### src/rtl/pipe_pkg.sv
// Shared definitions for the pipeline registers: control-bundle layout,
// register-zero specifier and ALU operation encodings.
package pipe_pkg;

    localparam int CW = 10;

    // Bit positions inside the decoded control bundle.
    localparam int CTRL_REGWRITE  = 9;
    localparam int CTRL_MEMREAD   = 8;
    localparam int CTRL_MEMWRITE  = 7;
    localparam int CTRL_MEMTOREG  = 6;
    localparam int CTRL_ALUSRC    = 5;
    localparam int CTRL_REGDST    = 4;
    localparam int CTRL_ALUOP_MSB = 3;
    localparam int CTRL_ALUOP_LSB = 0;

    localparam logic [4:0] REG_ZERO = 5'd0;

    typedef enum logic [3:0] {
        ALUOP_ADD = 4'd0,
        ALUOP_SUB = 4'd1,
        ALUOP_AND = 4'd2,
        ALUOP_OR  = 4'd3,
        ALUOP_SLT = 4'd4,
        ALUOP_XOR = 4'd5,
        ALUOP_NOR = 4'd6,
        ALUOP_SLL = 4'd7,
        ALUOP_SRL = 4'd8,
        ALUOP_LUI = 4'd9
    } aluop_e;

    function automatic logic ctrl_memread(input logic [CW-1:0] ctrl);
        return ctrl[CTRL_MEMREAD];
    endfunction

endpackage

### src/rtl/operand_bypass.sv
// Replaces an operand with same-cycle writeback data when the writeback
// targets the operand's source register (never register zero).
module operand_bypass
    import pipe_pkg::*;
#(
    parameter int DW = 32,
    parameter int AW = 5
) (
    input  logic          en,
    input  logic [AW-1:0] src_reg,
    input  logic [DW-1:0] src_data,
    input  logic          wb_regwrite,
    input  logic [AW-1:0] wb_reg,
    input  logic [DW-1:0] wb_data,
    output logic [DW-1:0] byp_data
);

    logic hit;

    assign hit      = en && wb_regwrite && (wb_reg != AW'(REG_ZERO)) && (wb_reg == src_reg);
    assign byp_data = hit ? wb_data : src_data;

endmodule

### src/rtl/id_ex_stage.sv
// ID/EX pipeline register with stall, flush, writeback bypass of captured or
// held operands, and load-use hazard detection for the front end.
module id_ex_stage #(
    parameter int DW = 32,
    parameter int AW = 5,
    parameter int CW = 10
) (
    input  logic          clk,
    input  logic          reset,
    input  logic          id_valid,
    input  logic [AW-1:0] id_rs,
    input  logic [AW-1:0] id_rt,
    input  logic [AW-1:0] id_rd,
    input  logic [DW-1:0] id_rdata1,
    input  logic [DW-1:0] id_rdata2,
    input  logic [DW-1:0] id_imm,
    input  logic [DW-1:0] id_pc4,
    input  logic [CW-1:0] id_ctrl,
    input  logic          stall,
    input  logic          flush,
    input  logic          wb_regwrite,
    input  logic [AW-1:0] wb_reg,
    input  logic [DW-1:0] wb_data,
    output logic          ex_valid,
    output logic [AW-1:0] ex_rs,
    output logic [AW-1:0] ex_rt,
    output logic [AW-1:0] ex_rd,
    output logic [DW-1:0] ex_rdata1,
    output logic [DW-1:0] ex_rdata2,
    output logic [DW-1:0] ex_imm,
    output logic [DW-1:0] ex_pc4,
    output logic [CW-1:0] ex_ctrl,
    output logic          load_use_stall
);

    import pipe_pkg::*;

    logic          ex_valid_q,  ex_valid_d;
    logic [AW-1:0] ex_rs_q,     ex_rs_d;
    logic [AW-1:0] ex_rt_q,     ex_rt_d;
    logic [AW-1:0] ex_rd_q,     ex_rd_d;
    logic [DW-1:0] ex_rdata1_q, ex_rdata1_d;
    logic [DW-1:0] ex_rdata2_q, ex_rdata2_d;
    logic [DW-1:0] ex_imm_q,    ex_imm_d;
    logic [DW-1:0] ex_pc4_q,    ex_pc4_d;
    logic [CW-1:0] ex_ctrl_q,   ex_ctrl_d;

    // One bypass unit per operand serves both paths: while stalled it looks
    // at the held specifiers/data, otherwise at the incoming decode values.
    logic          byp_en;
    logic [AW-1:0] byp_rs, byp_rt;
    logic [DW-1:0] byp_src1, byp_src2;
    logic [DW-1:0] byp_data1, byp_data2;

    assign byp_en   = stall ? ex_valid_q  : 1'b1;
    assign byp_rs   = stall ? ex_rs_q     : id_rs;
    assign byp_rt   = stall ? ex_rt_q     : id_rt;
    assign byp_src1 = stall ? ex_rdata1_q : id_rdata1;
    assign byp_src2 = stall ? ex_rdata2_q : id_rdata2;

    operand_bypass #(.DW(DW), .AW(AW)) u_byp_rs (
        .en          (byp_en),
        .src_reg     (byp_rs),
        .src_data    (byp_src1),
        .wb_regwrite (wb_regwrite),
        .wb_reg      (wb_reg),
        .wb_data     (wb_data),
        .byp_data    (byp_data1)
    );

    operand_bypass #(.DW(DW), .AW(AW)) u_byp_rt (
        .en          (byp_en),
        .src_reg     (byp_rt),
        .src_data    (byp_src2),
        .wb_regwrite (wb_regwrite),
        .wb_reg      (wb_reg),
        .wb_data     (wb_data),
        .byp_data    (byp_data2)
    );

    always_comb begin
        ex_valid_d  = ex_valid_q;
        ex_rs_d     = ex_rs_q;
        ex_rt_d     = ex_rt_q;
        ex_rd_d     = ex_rd_q;
        ex_rdata1_d = ex_rdata1_q;
        ex_rdata2_d = ex_rdata2_q;
        ex_imm_d    = ex_imm_q;
        ex_pc4_d    = ex_pc4_q;
        ex_ctrl_d   = ex_ctrl_q;
        if (flush) begin
            ex_valid_d  = 1'b0;
            ex_rs_d     = '0;
            ex_rt_d     = '0;
            ex_rd_d     = '0;
            ex_rdata1_d = '0;
            ex_rdata2_d = '0;
            ex_imm_d    = '0;
            ex_pc4_d    = '0;
            ex_ctrl_d   = '0;
        end else if (stall) begin
            ex_rdata1_d = byp_data1;
            ex_rdata2_d = byp_data2;
        end else begin
            ex_valid_d  = id_valid;
            ex_rs_d     = id_rs;
            ex_rt_d     = id_rt;
            ex_rd_d     = id_rd;
            ex_rdata1_d = byp_data1;
            ex_rdata2_d = byp_data2;
            ex_imm_d    = id_imm;
            ex_pc4_d    = id_pc4;
            ex_ctrl_d   = id_valid ? id_ctrl : '0;
        end
    end

    always_ff @(posedge clk or negedge reset) begin
        if (!reset) begin
            ex_valid_q  <= 1'b0;
            ex_rs_q     <= '0;
            ex_rt_q     <= '0;
            ex_rd_q     <= '0;
            ex_rdata1_q <= '0;
            ex_rdata2_q <= '0;
            ex_imm_q    <= '0;
            ex_pc4_q    <= '0;
            ex_ctrl_q   <= '0;
        end else begin
            ex_valid_q  <= ex_valid_d;
            ex_rs_q     <= ex_rs_d;
            ex_rt_q     <= ex_rt_d;
            ex_rd_q     <= ex_rd_d;
            ex_rdata1_q <= ex_rdata1_d;
            ex_rdata2_q <= ex_rdata2_d;
            ex_imm_q    <= ex_imm_d;
            ex_pc4_q    <= ex_pc4_d;
            ex_ctrl_q   <= ex_ctrl_d;
        end
    end

    assign ex_valid  = ex_valid_q;
    assign ex_rs     = ex_rs_q;
    assign ex_rt     = ex_rt_q;
    assign ex_rd     = ex_rd_q;
    assign ex_rdata1 = ex_rdata1_q;
    assign ex_rdata2 = ex_rdata2_q;
    assign ex_imm    = ex_imm_q;
    assign ex_pc4    = ex_pc4_q;
    assign ex_ctrl   = ex_ctrl_q;

    assign load_use_stall = ex_valid_q && ctrl_memread(ex_ctrl_q) && (ex_rt_q != AW'(REG_ZERO))
                            && id_valid && ((ex_rt_q == id_rs) || (ex_rt_q == id_rt));

endmodule

### config.mk
export PLATFORM = ihp-sg13g2
export DESIGN_NAME = id_ex_stage
export DESIGN_NICKNAME = d
export VERILOG_FILES = /design/src/rtl/pipe_pkg.sv /design/src/rtl/operand_bypass.sv /design/src/rtl/id_ex_stage.sv
export SDC_FILE = /design/constraint.sdc
export NUM_CORES = 1
export LEC_CHECK = 0
export ABC_AREA = 1
export BUFFER_PORTS_ARGS = -buffer_cell sg13g2_buf_2
export CORE_MARGIN = 20
export CORE_UTILIZATION = 45
export CTS_CLUSTER_SIZE = 4
export DETAILED_ROUTE_END_ITERATION = 8
export GPL_ROUTABILITY_DRIVEN = 0
export HOLD_SLACK_MARGIN = 0.1
export PLACE_DENSITY = 0.78
export SETUP_SLACK_MARGIN = 0.3
export SLEW_MARGIN = 10
export SYNTH_ARGS = -nofsm -noshare
export SYNTH_HDL_FRONTEND = slang
export SYNTH_HIERARCHICAL = 1
export SYNTH_SLANG_ARGS = --single-unit
### constraint.sdc
create_clock -name clk -period 1.6 [get_ports clk]
set_clock_uncertainty 0.05 [all_clocks]
set_input_delay 0.4 -clock clk [delete_from_list [all_inputs] [get_ports clk]]
set_output_delay 0.4 -clock clk [all_outputs]
set_load 0.01 [all_outputs]
==> key figures, run 1 <==
Layout
  – Final Non-Filler Cells: 1408
  – Share of layout cells above drive strength 1: 43.11%
  – Fin nets: 1600
  – ANT cells: 0
  – FILL cells: 1456
  – Reg area: 0.007562 mm2
  – Multi-input gate area in the final layout: 0.005902 mm2
  – Post-route cell area: 0.02105 mm2
  – Area grow syn2layout: 46.41%

Timing
  – Final Hold Fails: 0
  – Worst-Margin Slew: 234.5 ps
  – Max-fanout violation count: 1
  – Final slew viol count: 0
  – Setup TNS Final: 0 ps
  – Final setup fails: 0
  – FMAX: 645.5 MHz
  – Final WS setup: 50.72 ps
  – RSZ-0062 raised after global routing: yes
  – Final clock period utilization by the worst path: 96.83%
  – Worst slew margin: 90.65%
  – Crit path time final: 1549 ps

Synth
  – Register area share after synthesis: 52.48%
  – Syn Inst Count: 888
  – Synth top area share: 52.48%
  – Warnings from Yosys: 5
  – Mapped Nets: 1084
  – Leading area contributor after synthesis: dfrbpq_1
  – Post-Syn Area per Cell: 16.19 um2
  – Flops & latches, synth: 154
  – Yosys cell types: 21
  – Synthesized area: 0.01438 mm2
  – Area contributors post-synth: dfrbpq_1, nand2_1, mux2_1, o21ai_1, nand3_1

Route
  – Wl on Metal2: 22910 um
  – WL final: 40990 um
  – Initial drt markers: 487
  – # DRC: 0
  – Drt via density: 5.597
  – Post-DR wirelength/cell: 29.11 um
  – Drt pass-1 iters: 4
  – Metal4 Wirelength: 1775 um
  – Post-DRT Antenna Nets: 0
  – DR WL Metal3: 16300 um
  – Vias: 7880

Placed design
  – Dpl cell area: 0.01836 mm2
  – Port-buffer cells: 350
  – Setup WS pre-CTS: -189.6 ps
  – Post-Place Cells: 1316
  – DP HPWL: 32230 um

Floorplanning
  – Die Area: 0.04785 mm2
  – I/O pin cnt: 351
  – Starting Density: 46.30%
  – Die X: 218.7 um
  – Core Area: 0.03105 mm2
  – Rows: 46
  – Die height: 218.7 um
  – N_taps: 0

Global route
  – Total GRT Usage: 10.90%
  – Vias in the first global route: 7894
  – GRT Residual Overflow: 0
  – Largest net degree at the start of global routing: 17
  – First-pass GRT wire length: 58670 um
  – Initial antenna violation count: 0

Clocking
  – Skew-Pair Late Insertion Delay: 360 ps
  – Clock-pin slew on the worst setup and hold paths: 20 ps
  – H-tree levels: 5
  – Clock Sinks: 154
  – CTS buffer count: 49
  – Cts hold-fix bufs: 0
  – Clock tree buffer depth: 3
  – Clock root buffer: buf_8
  – CTS tree: done

Min path
  – Worst min path class: in2reg

Critical path
  – Cell family with most CP delay: buffers and inverters
  – Crit. End Element: flip-flop
  – Most common cell on crit path: buf_2
  – Worst EP arrival: 1730 ps
  – Crit-path max cell delay: 210 ps
  – Critical Path Fanout Max: 4
  – Critical path type: reg2reg
  – Worst Path Buf+Inv: 15
  – CP Launch Type: flip-flop
  – CP Cell Sequence: buf_1, buf_2, buf_2, nor2_2, buf_1, buf_1, buf_1, buf_2, buf_2, buf_2, buf_2, buf_2, buf_2, buf_2, buf_2, buf_2, nor3_2
  – CP required: 1780 ps
  – Slowest CP cell: dfrbpq_2

Power and ir drop
  – Power per standard cell area: 528.6 mW/mm2
  – Leakage: 824.0 nW
  – Worst IR Drop VDD: 0.01412 V

Job
  – Max-Cap Viols: 0

Run status
  – Failing checks: max-fanout violations
  – Status: finished with violations
[per-stage QoR]
step           total power, mW  util, %  hold slack, ps
2_1_floorplan            6.130        -           242.9
3_3_place_gp             6.688    59.14           226.7
3_5_place_dp             6.713    59.14           234.5
4_1_cts                  11.08    65.82           122.9
5_1_grt                  11.46    67.79           118.8
6_report                 11.12    67.79           149.1
[Yosys cell counts]
library cell,number
buf_1,1
buf_4,12
inv_1,87
nor3_1,11
buf_2,29
a21oi_1,1
nand2b_1,3
dfrbpq_1,154
nand3_1,71
nor2_1,41
nand2_1,225
nor2_2,4
inv_2,2
nor2b_2,2
buf_8,16
nor2b_1,69
xnor2_1,11
o21ai_1,80
nand2_2,1
xor2_1,4
mux2_1,64
[report_power, final]
part           internal (mW)  switching [mW]
Clock                   2.97            1.34
Combinational          0.661           0.592
Sequential              5.48          0.0813
[timing repair]
item | CTS | global route
gates resized for setup | 63 | 99
endpoints found under the setup margin | 47 | 65
pin swaps | 17 | 28
setup buffers | 24 | 13
[cells by family after synthesis]
| logic type | count (synthesis) | synth area share, % |
|---|---|---|
| and+or+nand+nor | 427 | 23.70 |
| DFF | 154 | 52.48 |
| buffers and inverters | 147 | 9.113 |
| AOI/OAI and AO/OA | 81 | 5.112 |
| muxes | 64 | 8.078 |
| xor gates and xnor gates | 15 | 1.515 |
[layout make-up]
cell class	count	share of cell area, %
inverters	89	2.414
clock inverters	6	0.1552
flip-flops and latches	154	35.93
repair buffers	523	26.31
clock buffers	49	7.147
multi-input cells	587	28.04
[routing by layer]
metal | share of wire [%] | track usage (%) | vias to the layer above
Metal4 | 4.3 | 0.1657 | 0
Metal5 | 0 | 0 | -
Metal3 | 40 | 15.78 | 240
Metal2 | 56 | 29.19 | 3681
Metal1 | - | - | 3959
[layout by cell type (no fill, tap or decap), types with 4 or more instances in the layout]
cell type  Yosys  routed
dfrbpq_2       0      10
inv_1         87      90
xor2_1         4       4
nand2_2        1      68
buf_4         12       4
mux2_1        64      64
buf_1          1      91
nor2_1        41      21
nor2_2         4      24
nor2b_2        2      18
o21ai_1       80      80
nand3_1       71      71
xnor2_1       11      11
buf_16         0      27
dfrbpq_1     154     144
nor2b_1       69      53
buf_8         16      70
buf_2         29     380
nand2_1      225     158
nor3_1        11      10
[flip-flops by register name (all words and copies together) (netlist names)]
register   count
ex_ctrl       10
ex_imm        32
ex_pc4        32
ex_rd          5
ex_rdata1     32
ex_rdata2     32
ex_rs          5
ex_rt          5
ex_valid       1
[tightest hold or removal path, delay by kind of cell]
family | cells | cell delay, ps
compound gates | 1 | 40
simple gates | 1 | 40
buf+inv | 1 | 60
[path summary, 6_finish.rpt]
| check | startpoint | endpoint | slack, ps | cells past startpoint |
|---|---|---|---|---|
| worst min register to register | ex_ctrl[6] | ex_ctrl[6] | 240 | 2 |
| worst max register to register | ex_rt[1] | ex_rt[1] | 50 | 17 |
| max in group asynchronous | reset | ex_rdata2[1] | 790 | 4 |
| worst min-delay path | id_imm[9] | ex_imm[9] | 150 | 3 |
| min in group asynchronous | reset | ex_pc4[14] | 240 | 1 |
| worst max-delay path | ex_rt[1] | ex_rt[1] | 50 | 17 |
(Power assumes the default switching activity.)
==> run 2, diff against run 1 <==
--- a/config.mk
+++ b/config.mk
@@ -5,7 +5,6 @@
 export SDC_FILE = /design/constraint.sdc
 export NUM_CORES = 1
 export LEC_CHECK = 0
-export ABC_AREA = 1
 export BUFFER_PORTS_ARGS = -buffer_cell sg13g2_buf_2
 export CORE_MARGIN = 20
 export CORE_UTILIZATION = 45
==> run 2 against run 1 <==
Compared with the run above:
- the flow still finishes with violations (max-fanout violations)
- largest cell class unchanged
- sequential power hardly changed
- largest power group unchanged
- critical endpoint is now load_use_stall
- wire length is 5.1% lower
- via count is 15% lower
- core utilization is 4.0 points lower
- critical path type is now reg2out
==> key figures, run 2 <==
Critical path
  – Reg2reg path depth: 9
  – Critical Path Fanout Max: 3
  – Critical path type: reg2out
  – CP Launch Type: flip-flop
  – Worst EP arrival: 1070 ps
  – Flop2flop setup slack: 140 ps
  – CP Cell Sequence: xor2_1, nor3_1, nand3_1, a21oi_1, buf_2
  – CP required: 1150 ps
  – Crit. End Element: primary output
  – Slowest CP cell: dfrbpq_2
  – Crit-path max cell delay: 200 ps

Clocking
  – Clock root buffer: buf_8
  – Clock tree buffer depth: 3
  – Clock Sinks: 154
  – Clock-pin slew on the worst setup and hold paths: 30 ps
  – CTS buffer count: 49
  – H-tree levels: 5
  – Skew-Pair Late Insertion Delay: 360 ps
  – CTS tree: done
  – Cts hold-fix bufs: 0

Floorplanning
  – N_taps: 0
  – Starting Density: 45.96%
  – I/O pin cnt: 351
  – Core Area: 0.03080 mm2
  – Die X: 217.4 um
  – Die Area: 0.04724 mm2
  – Rows: 46
  – Die height: 217.4 um

Timing
  – Final Hold Fails: 0
  – Final clock period utilization by the worst path: 94.96%
  – RSZ-0062 raised after global routing: yes
  – Worst-Margin Slew: 273.8 ps
  – Worst slew margin: 89.08%
  – Final slew viol count: 0
  – Max-fanout violation count: 1
  – FMAX: 658.2 MHz
  – Final WS setup: 80.63 ps
  – Final setup fails: 0
  – Crit path time final: 1519 ps

Power and ir drop
  – Sequential fraction of design power: 50.6%
  – Worst IR Drop VDD: 0.008473 V
  – Clock power frac: 39.3%
  – Leakage: 878.0 nW
  – Power per standard cell area: 556.8 mW/mm2
  – Combinational share of power: 10.1%
  – Pint: 9.059 mW
  – Switching Fraction: 17.24%
  – NetSw: 1.887 mW
  – Post-route total power: 10.95 mW

Layout
  – Share of layout cells above drive strength 1: 40.61%
  – ANT cells: 0
  – Multi-input gate area in the final layout: 0.005703 mm2
  – Reg area: 0.007559 mm2
  – Post-route cell area: 0.01966 mm2
  – FILL cells: 1452
  – Commonest non-fill, non-tap cell in the layout: buf_2
  – Fin nets: 1364
  – Area grow syn2layout: 38.89%
  – Leading cell types in the layout, fill and taps excluded: buf_2, dfrbpq_1, mux2_1
  – Post-layout util: 63.83%
  – Final Non-Filler Cells: 1172

Synth
  – Register area share after synthesis: 53.30%
  – Syn Inst Count: 688
  – Synthesized area: 0.01415 mm2
  – Flops & latches, synth: 154
  – Main synth FF type: dfrbpq_1
  – Mapped Nets: 884
  – Synth top area share: 53.30%
  – Leading area contributor after synthesis: dfrbpq_1
  – Post-Syn Area per Cell: 20.57 um2
  – Post-synth top cells: dfrbpq_1, mux2_1, nor2b_1, nand2b_1, a21oi_1
  – Warnings from Yosys: 5
  – Yosys cell types: 24
  – Area contributors post-synth: dfrbpq_1, mux2_1, nor2b_1, nand2b_1, a21oi_1
  – Most frequent cell after synthesis: dfrbpq_1

Placed design
  – Post-Place Cells: 1103
  – Dpl cell area: 0.01745 mm2
  – Setup WS pre-CTS: -275.5 ps
  – DP HPWL: 30830 um
  – Port-buffer cells: 350

Global route
  – Total GRT Usage: 10.73%
  – Vias in the first global route: 7088
  – GRT Residual Overflow: 0
  – Initial antenna violation count: 0
  – Largest net degree at the start of global routing: 17
  – First-pass GRT wire length: 56580 um

Route
  – Vias: 6718
  – # DRC: 0
  – Drt pass-1 iters: 5
  – Post-DRT Antenna Nets: 0
  – Post-DR wirelength/cell: 33.18 um
  – Drt via density: 5.732
  – Initial drt markers: 356
  – WL final: 38890 um

Run status
  – Failing checks: max-fanout violations
  – Status: finished with violations

Min path
  – Worst min path class: in2reg
  – Hold Crit Depth: 3

Job
  – Max-Cap Viols: 0
==> run 2: cell types whose count changed in the layout (fill, tap and decap cells not counted), sizes merged, moves of 4 or more <==
cell / change
nor2b: +4
nand3: -67
xnor2: -5
a21oi: +70
nor3: -7
nand2b: +70
a22oi: +10
nor2: -34
inv: -87
o21ai: -78
nand2: -157
xor2: +8
mux2: +74
buf: -43
==> run 2: metal layers <==
| metal | up-vias | global-route usage [%] | wire [um] |
|---|---|---|---|
| Metal1 | 3417 | - | - |
| Metal2 | 3166 | 27.68 | 20860 |
| Metal3 | 135 | 16.47 | 17030 |
| Metal4 | 0 | 0.04639 | 992 |
| Metal5 | - | 0 | 0 |
==> run 2: final cells by class <==
class,instances,share of cell area (%)
timing repair buffer,480,24.67
clock buffer,49,7.651
multi-input combinational,481,29.01
clock inverter,6,0.1661
inverter,2,0.05538
sequential,154,38.45
==> run 2: cells by family (layout without fill, tap and decap cells) <==
family / count (synthesis) / in the layout / synth area share, %
AO/OA/AOI/OAI: 83 / 83 / 5.445
XOR/XNOR: 18 / 18 / 1.846
buffers and inverters: 53 / 537 / 6.948
flip-flops: 154 / 154 / 53.30
multiplexers: 138 / 138 / 17.82
AND/OR/NAND/NOR: 242 / 242 / 14.64
==> run 2: power groups by stage <==
stage                     clock (mW)  sequential, mW  combinational [mW]
final                           4.30            5.54                1.10
after global routing            4.53            5.56                1.19
after CTS                       4.33            5.54                1.09
after detailed placement           0            5.58                1.04
after global placement             0            5.57                1.02
after floorplan                    0            5.60               0.529
==> run 2: critical path: cells and delay by family (launching register included) <==
family / cells / cell delay [ps]
simple gates: 2 / 200
compound gates: 1 / 80
buf+inv: 1 / 120
flops: 1 / 200
xor+xnor: 1 / 110
==> run 2: what timing repair did <==
item                                    CTS  global route
gates resized for setup                  47            18
endpoints found under the setup margin   80            69
setup buffers                            10             4
pin swaps                                 7             4
==> run 2: path summary, 6_finish.rpt <==
path | startpoint | end
setup / recovery | ex_rt[3] | load_use_stall
hold / removal | id_rd[0] | ex_rd[0]
setup reg to reg | ex_rt[0] | ex_rdata2[21]
hold reg to reg | ex_pc4[11] | ex_pc4[11]
max in group asynchronous | reset | ex_rdata1[11]
min in group asynchronous | reset | ex_rdata2[5]
==> run 2: per-stage QoR <==
step	setup TNS, ps	hold WS (ps)
2_1_floorplan	0	247.4
4_1_cts	0	131.4
5_1_grt	-22.92	135.7
3_3_place_gp	-13250	234.9
3_5_place_dp	-16140	237.9
6_report	0	163.8
==> run 3, diff against run 2 <==
--- a/config.mk
+++ b/config.mk
@@ -7,12 +7,12 @@
 export LEC_CHECK = 0
 export BUFFER_PORTS_ARGS = -buffer_cell sg13g2_buf_2
 export CORE_MARGIN = 20
-export CORE_UTILIZATION = 45
+export CORE_UTILIZATION = 54
 export CTS_CLUSTER_SIZE = 4
 export DETAILED_ROUTE_END_ITERATION = 8
 export GPL_ROUTABILITY_DRIVEN = 0
 export HOLD_SLACK_MARGIN = 0.1
-export PLACE_DENSITY = 0.78
+export PLACE_DENSITY = 0.88
 export SETUP_SLACK_MARGIN = 0.3
 export SLEW_MARGIN = 10
 export SYNTH_ARGS = -nofsm -noshare
==> constraint.sdc (replaced) <==
create_clock -name clk -period 1.9 [get_ports clk]
set_clock_uncertainty 0.05 [all_clocks]
set_input_delay 0.475 -clock clk [delete_from_list [all_inputs] [get_ports clk]]
set_output_delay 0.475 -clock clk [all_outputs]
set_load 0.01 [all_outputs]
==> run 3 against run 2 <==
Compared with the run above:
- hold slack better by 71 ps
- the flow still finishes with violations (max-fanout violations)
- final cell count decreased by 0.68%
- die area shrank 14%
- sequential cell count unchanged
- critical path type unchanged
- first-iteration DRC count shrank 15%
==> key figures, run 3 (synthesis results as in run 2) <==
Critical path
  – Critical path type: reg2out
  – Cell family with most CP delay: simple AND/OR/NAND/NOR gates
  – Slowest CP cell: dfrbpq_2
  – CP required: 1370 ps
  – CP Cell Sequence: xor2_1, nor3_2, nand3_1, a21oi_1, buf_2
  – Crit-path max cell delay: 210 ps
  – CP Launch Point: ex_rt[2]
  – Worst EP arrival: 1140 ps
  – Crit. End Element: primary output
  – Worst Path Buf+Inv: 1
  – Critical Path Fanout Max: 5
  – CP Launch Type: flip-flop
  – Reg-to-Reg Start: ex_rt[0]

Clocking
  – CTS buffer count: 49
  – H-tree levels: 5
  – Cts hold-fix bufs: 0
  – Clock Sinks: 154
  – CTS tree: done
  – Skew-Pair Late Insertion Delay: 370 ps
  – Clock tree buffer depth: 3
  – Clock root buffer: buf_8
  – Clock-pin slew on the worst setup and hold paths: 30 ps

Power and ir drop
  – Switching Fraction: 17.19%
  – NetSw: 1.577 mW
  – Worst IR Drop VDD: 0.003319 V
  – Leakage: 598.1 nW
  – Pint: 7.594 mW
  – Post-route total power: 9.171 mW
  – Clock power frac: 39.4%
  – Power per standard cell area: 481.8 mW/mm2
  – Sequential fraction of design power: 50.9%
  – Combinational share of power: 9.7%

Job
  – Max-Cap Viols: 0

Min path
  – Worst Hold Launch: id_imm[16]
  – Worst min path class: in2reg

Layout
  – Share of layout cells above drive strength 1: 37.97%
  – Commonest non-fill, non-tap cell in the layout: buf_2
  – Multi-input gate area in the final layout: 0.005637 mm2
  – Leading cell types in the layout, fill and taps excluded: buf_2, dfrbpq_1, mux2_1
  – ANT cells: 0
  – FILL cells: 987
  – Fin nets: 1356
  – Area grow syn2layout: 34.48%
  – Reg area: 0.007553 mm2

Floorplanning
  – Rows: 42
  – Starting Density: 55.28%
  – I/O pin cnt: 351
  – Die height: 201.9 um
  – Die X: 201.9 um
  – Core Area: 0.02560 mm2
  – Die Area: 0.04076 mm2
  – N_taps: 0

Timing
  – Worst-Margin Slew: 254.2 ps
  – Final clock period utilization by the worst path: 87.44%
  – Crit path time final: 1661 ps
  – Max-fanout violation count: 1
  – Final slew viol count: 0
  – FMAX: 601.9 MHz
  – Final Hold Fails: 0
  – Final setup fails: 0
  – Worst slew margin: 89.86%
  – Final WS setup: 238.6 ps
  – RSZ-0062 raised after global routing: yes

Placed design
  – Setup WS pre-CTS: -214.9 ps
  – DP HPWL: 29300 um
  – Port-buffer cells: 350

Route
  – Drt via density: 5.878
  – Drt pass-1 iters: 5
  – WL final: 38320 um
  – Post-DR wirelength/cell: 32.92 um
  – Post-DRT Antenna Nets: 0
  – Vias: 6842
  – Initial drt markers: 302
  – # DRC: 0

Run status
  – Status: finished with violations
  – Failing checks: max-fanout violations

Global route
  – GRT Residual Overflow: 0
  – Initial antenna violation count: 0
  – Largest net degree at the start of global routing: 17
  – Vias in the first global route: 7175
  – Total GRT Usage: 12.09%
  – First-pass GRT wire length: 55270 um
[run 3: area by class of cell]
cell class              count  share of cell area (%)
multi-input cells         481                   29.62
repair buffers            472                   22.57
clock inverters             6                  0.1716
inverters                   2                 0.05719
flip-flops and latches    154                   39.68
clock buffers              49                   7.902
[run 3: final timing paths]
path | endpoint | slack (ps) | cells after the start
max | load_use_stall | 240 | 5
min | ex_imm[16] | 240 | 3
max reg2reg | ex_rdata2[30] | 420 | 9
min reg2reg | ex_imm[13] | 250 | 2
max in group asynchronous | ex_imm[16] | 940 | 3
min in group asynchronous | ex_rdata2[19] | 320 | 1
[run 3: timing repair]
item,in CTS,in global routing
gates resized for setup,10,6
pin swaps,1,4
setup buffers,12,2
setup endpoints to repair,9,45
[run 3: worst min-delay path, stage by stage]
cell	delay [ps]
buf_2	60
nand2b_1	30
a21oi_1	50
[run 3: metal layers]
layer | GRT usage [%] | routed length [um] | up-vias
Metal1 | - | - | 3394
Metal2 | 28.91 | 18960 | 3247
Metal3 | 19.91 | 17900 | 201
Metal4 | 0.5810 | 1467 | 0
Metal5 | 0 | 0 | -
[run 3: power by group through the flow]
stage / logic [mW] / registers, mW / clock network, mW
final: 0.890 / 4.67 / 3.61
after detailed placement: 0.857 / 4.70 / 0
after global routing: 0.955 / 4.68 / 3.79
after floorplan: 0.446 / 4.72 / 0
after global placement: 0.835 / 4.69 / 0
after CTS: 0.879 / 4.67 / 3.62
[run 3: per-stage QoR]
| step | std cells | TNS (ps) | hold slack [ps] | util [%] | instance area (um2) |
|---|---|---|---|---|---|
| after floorplan | 688 | 0 | 247.4 | - | 14180 |
| after global placement | 1094 | -1156 | 233.7 | 67.49 | 17280 |
| after detailed placement | 1095 | -3218 | 240.8 | 67.52 | 17290 |
| after CTS | 1162 | 0 | 216.3 | 74.08 | 18970 |
| after global routing | 1164 | 0 | 177.7 | 74.34 | 19030 |
| final | 1164 | 0 | 235.0 | 74.34 | 19030 |
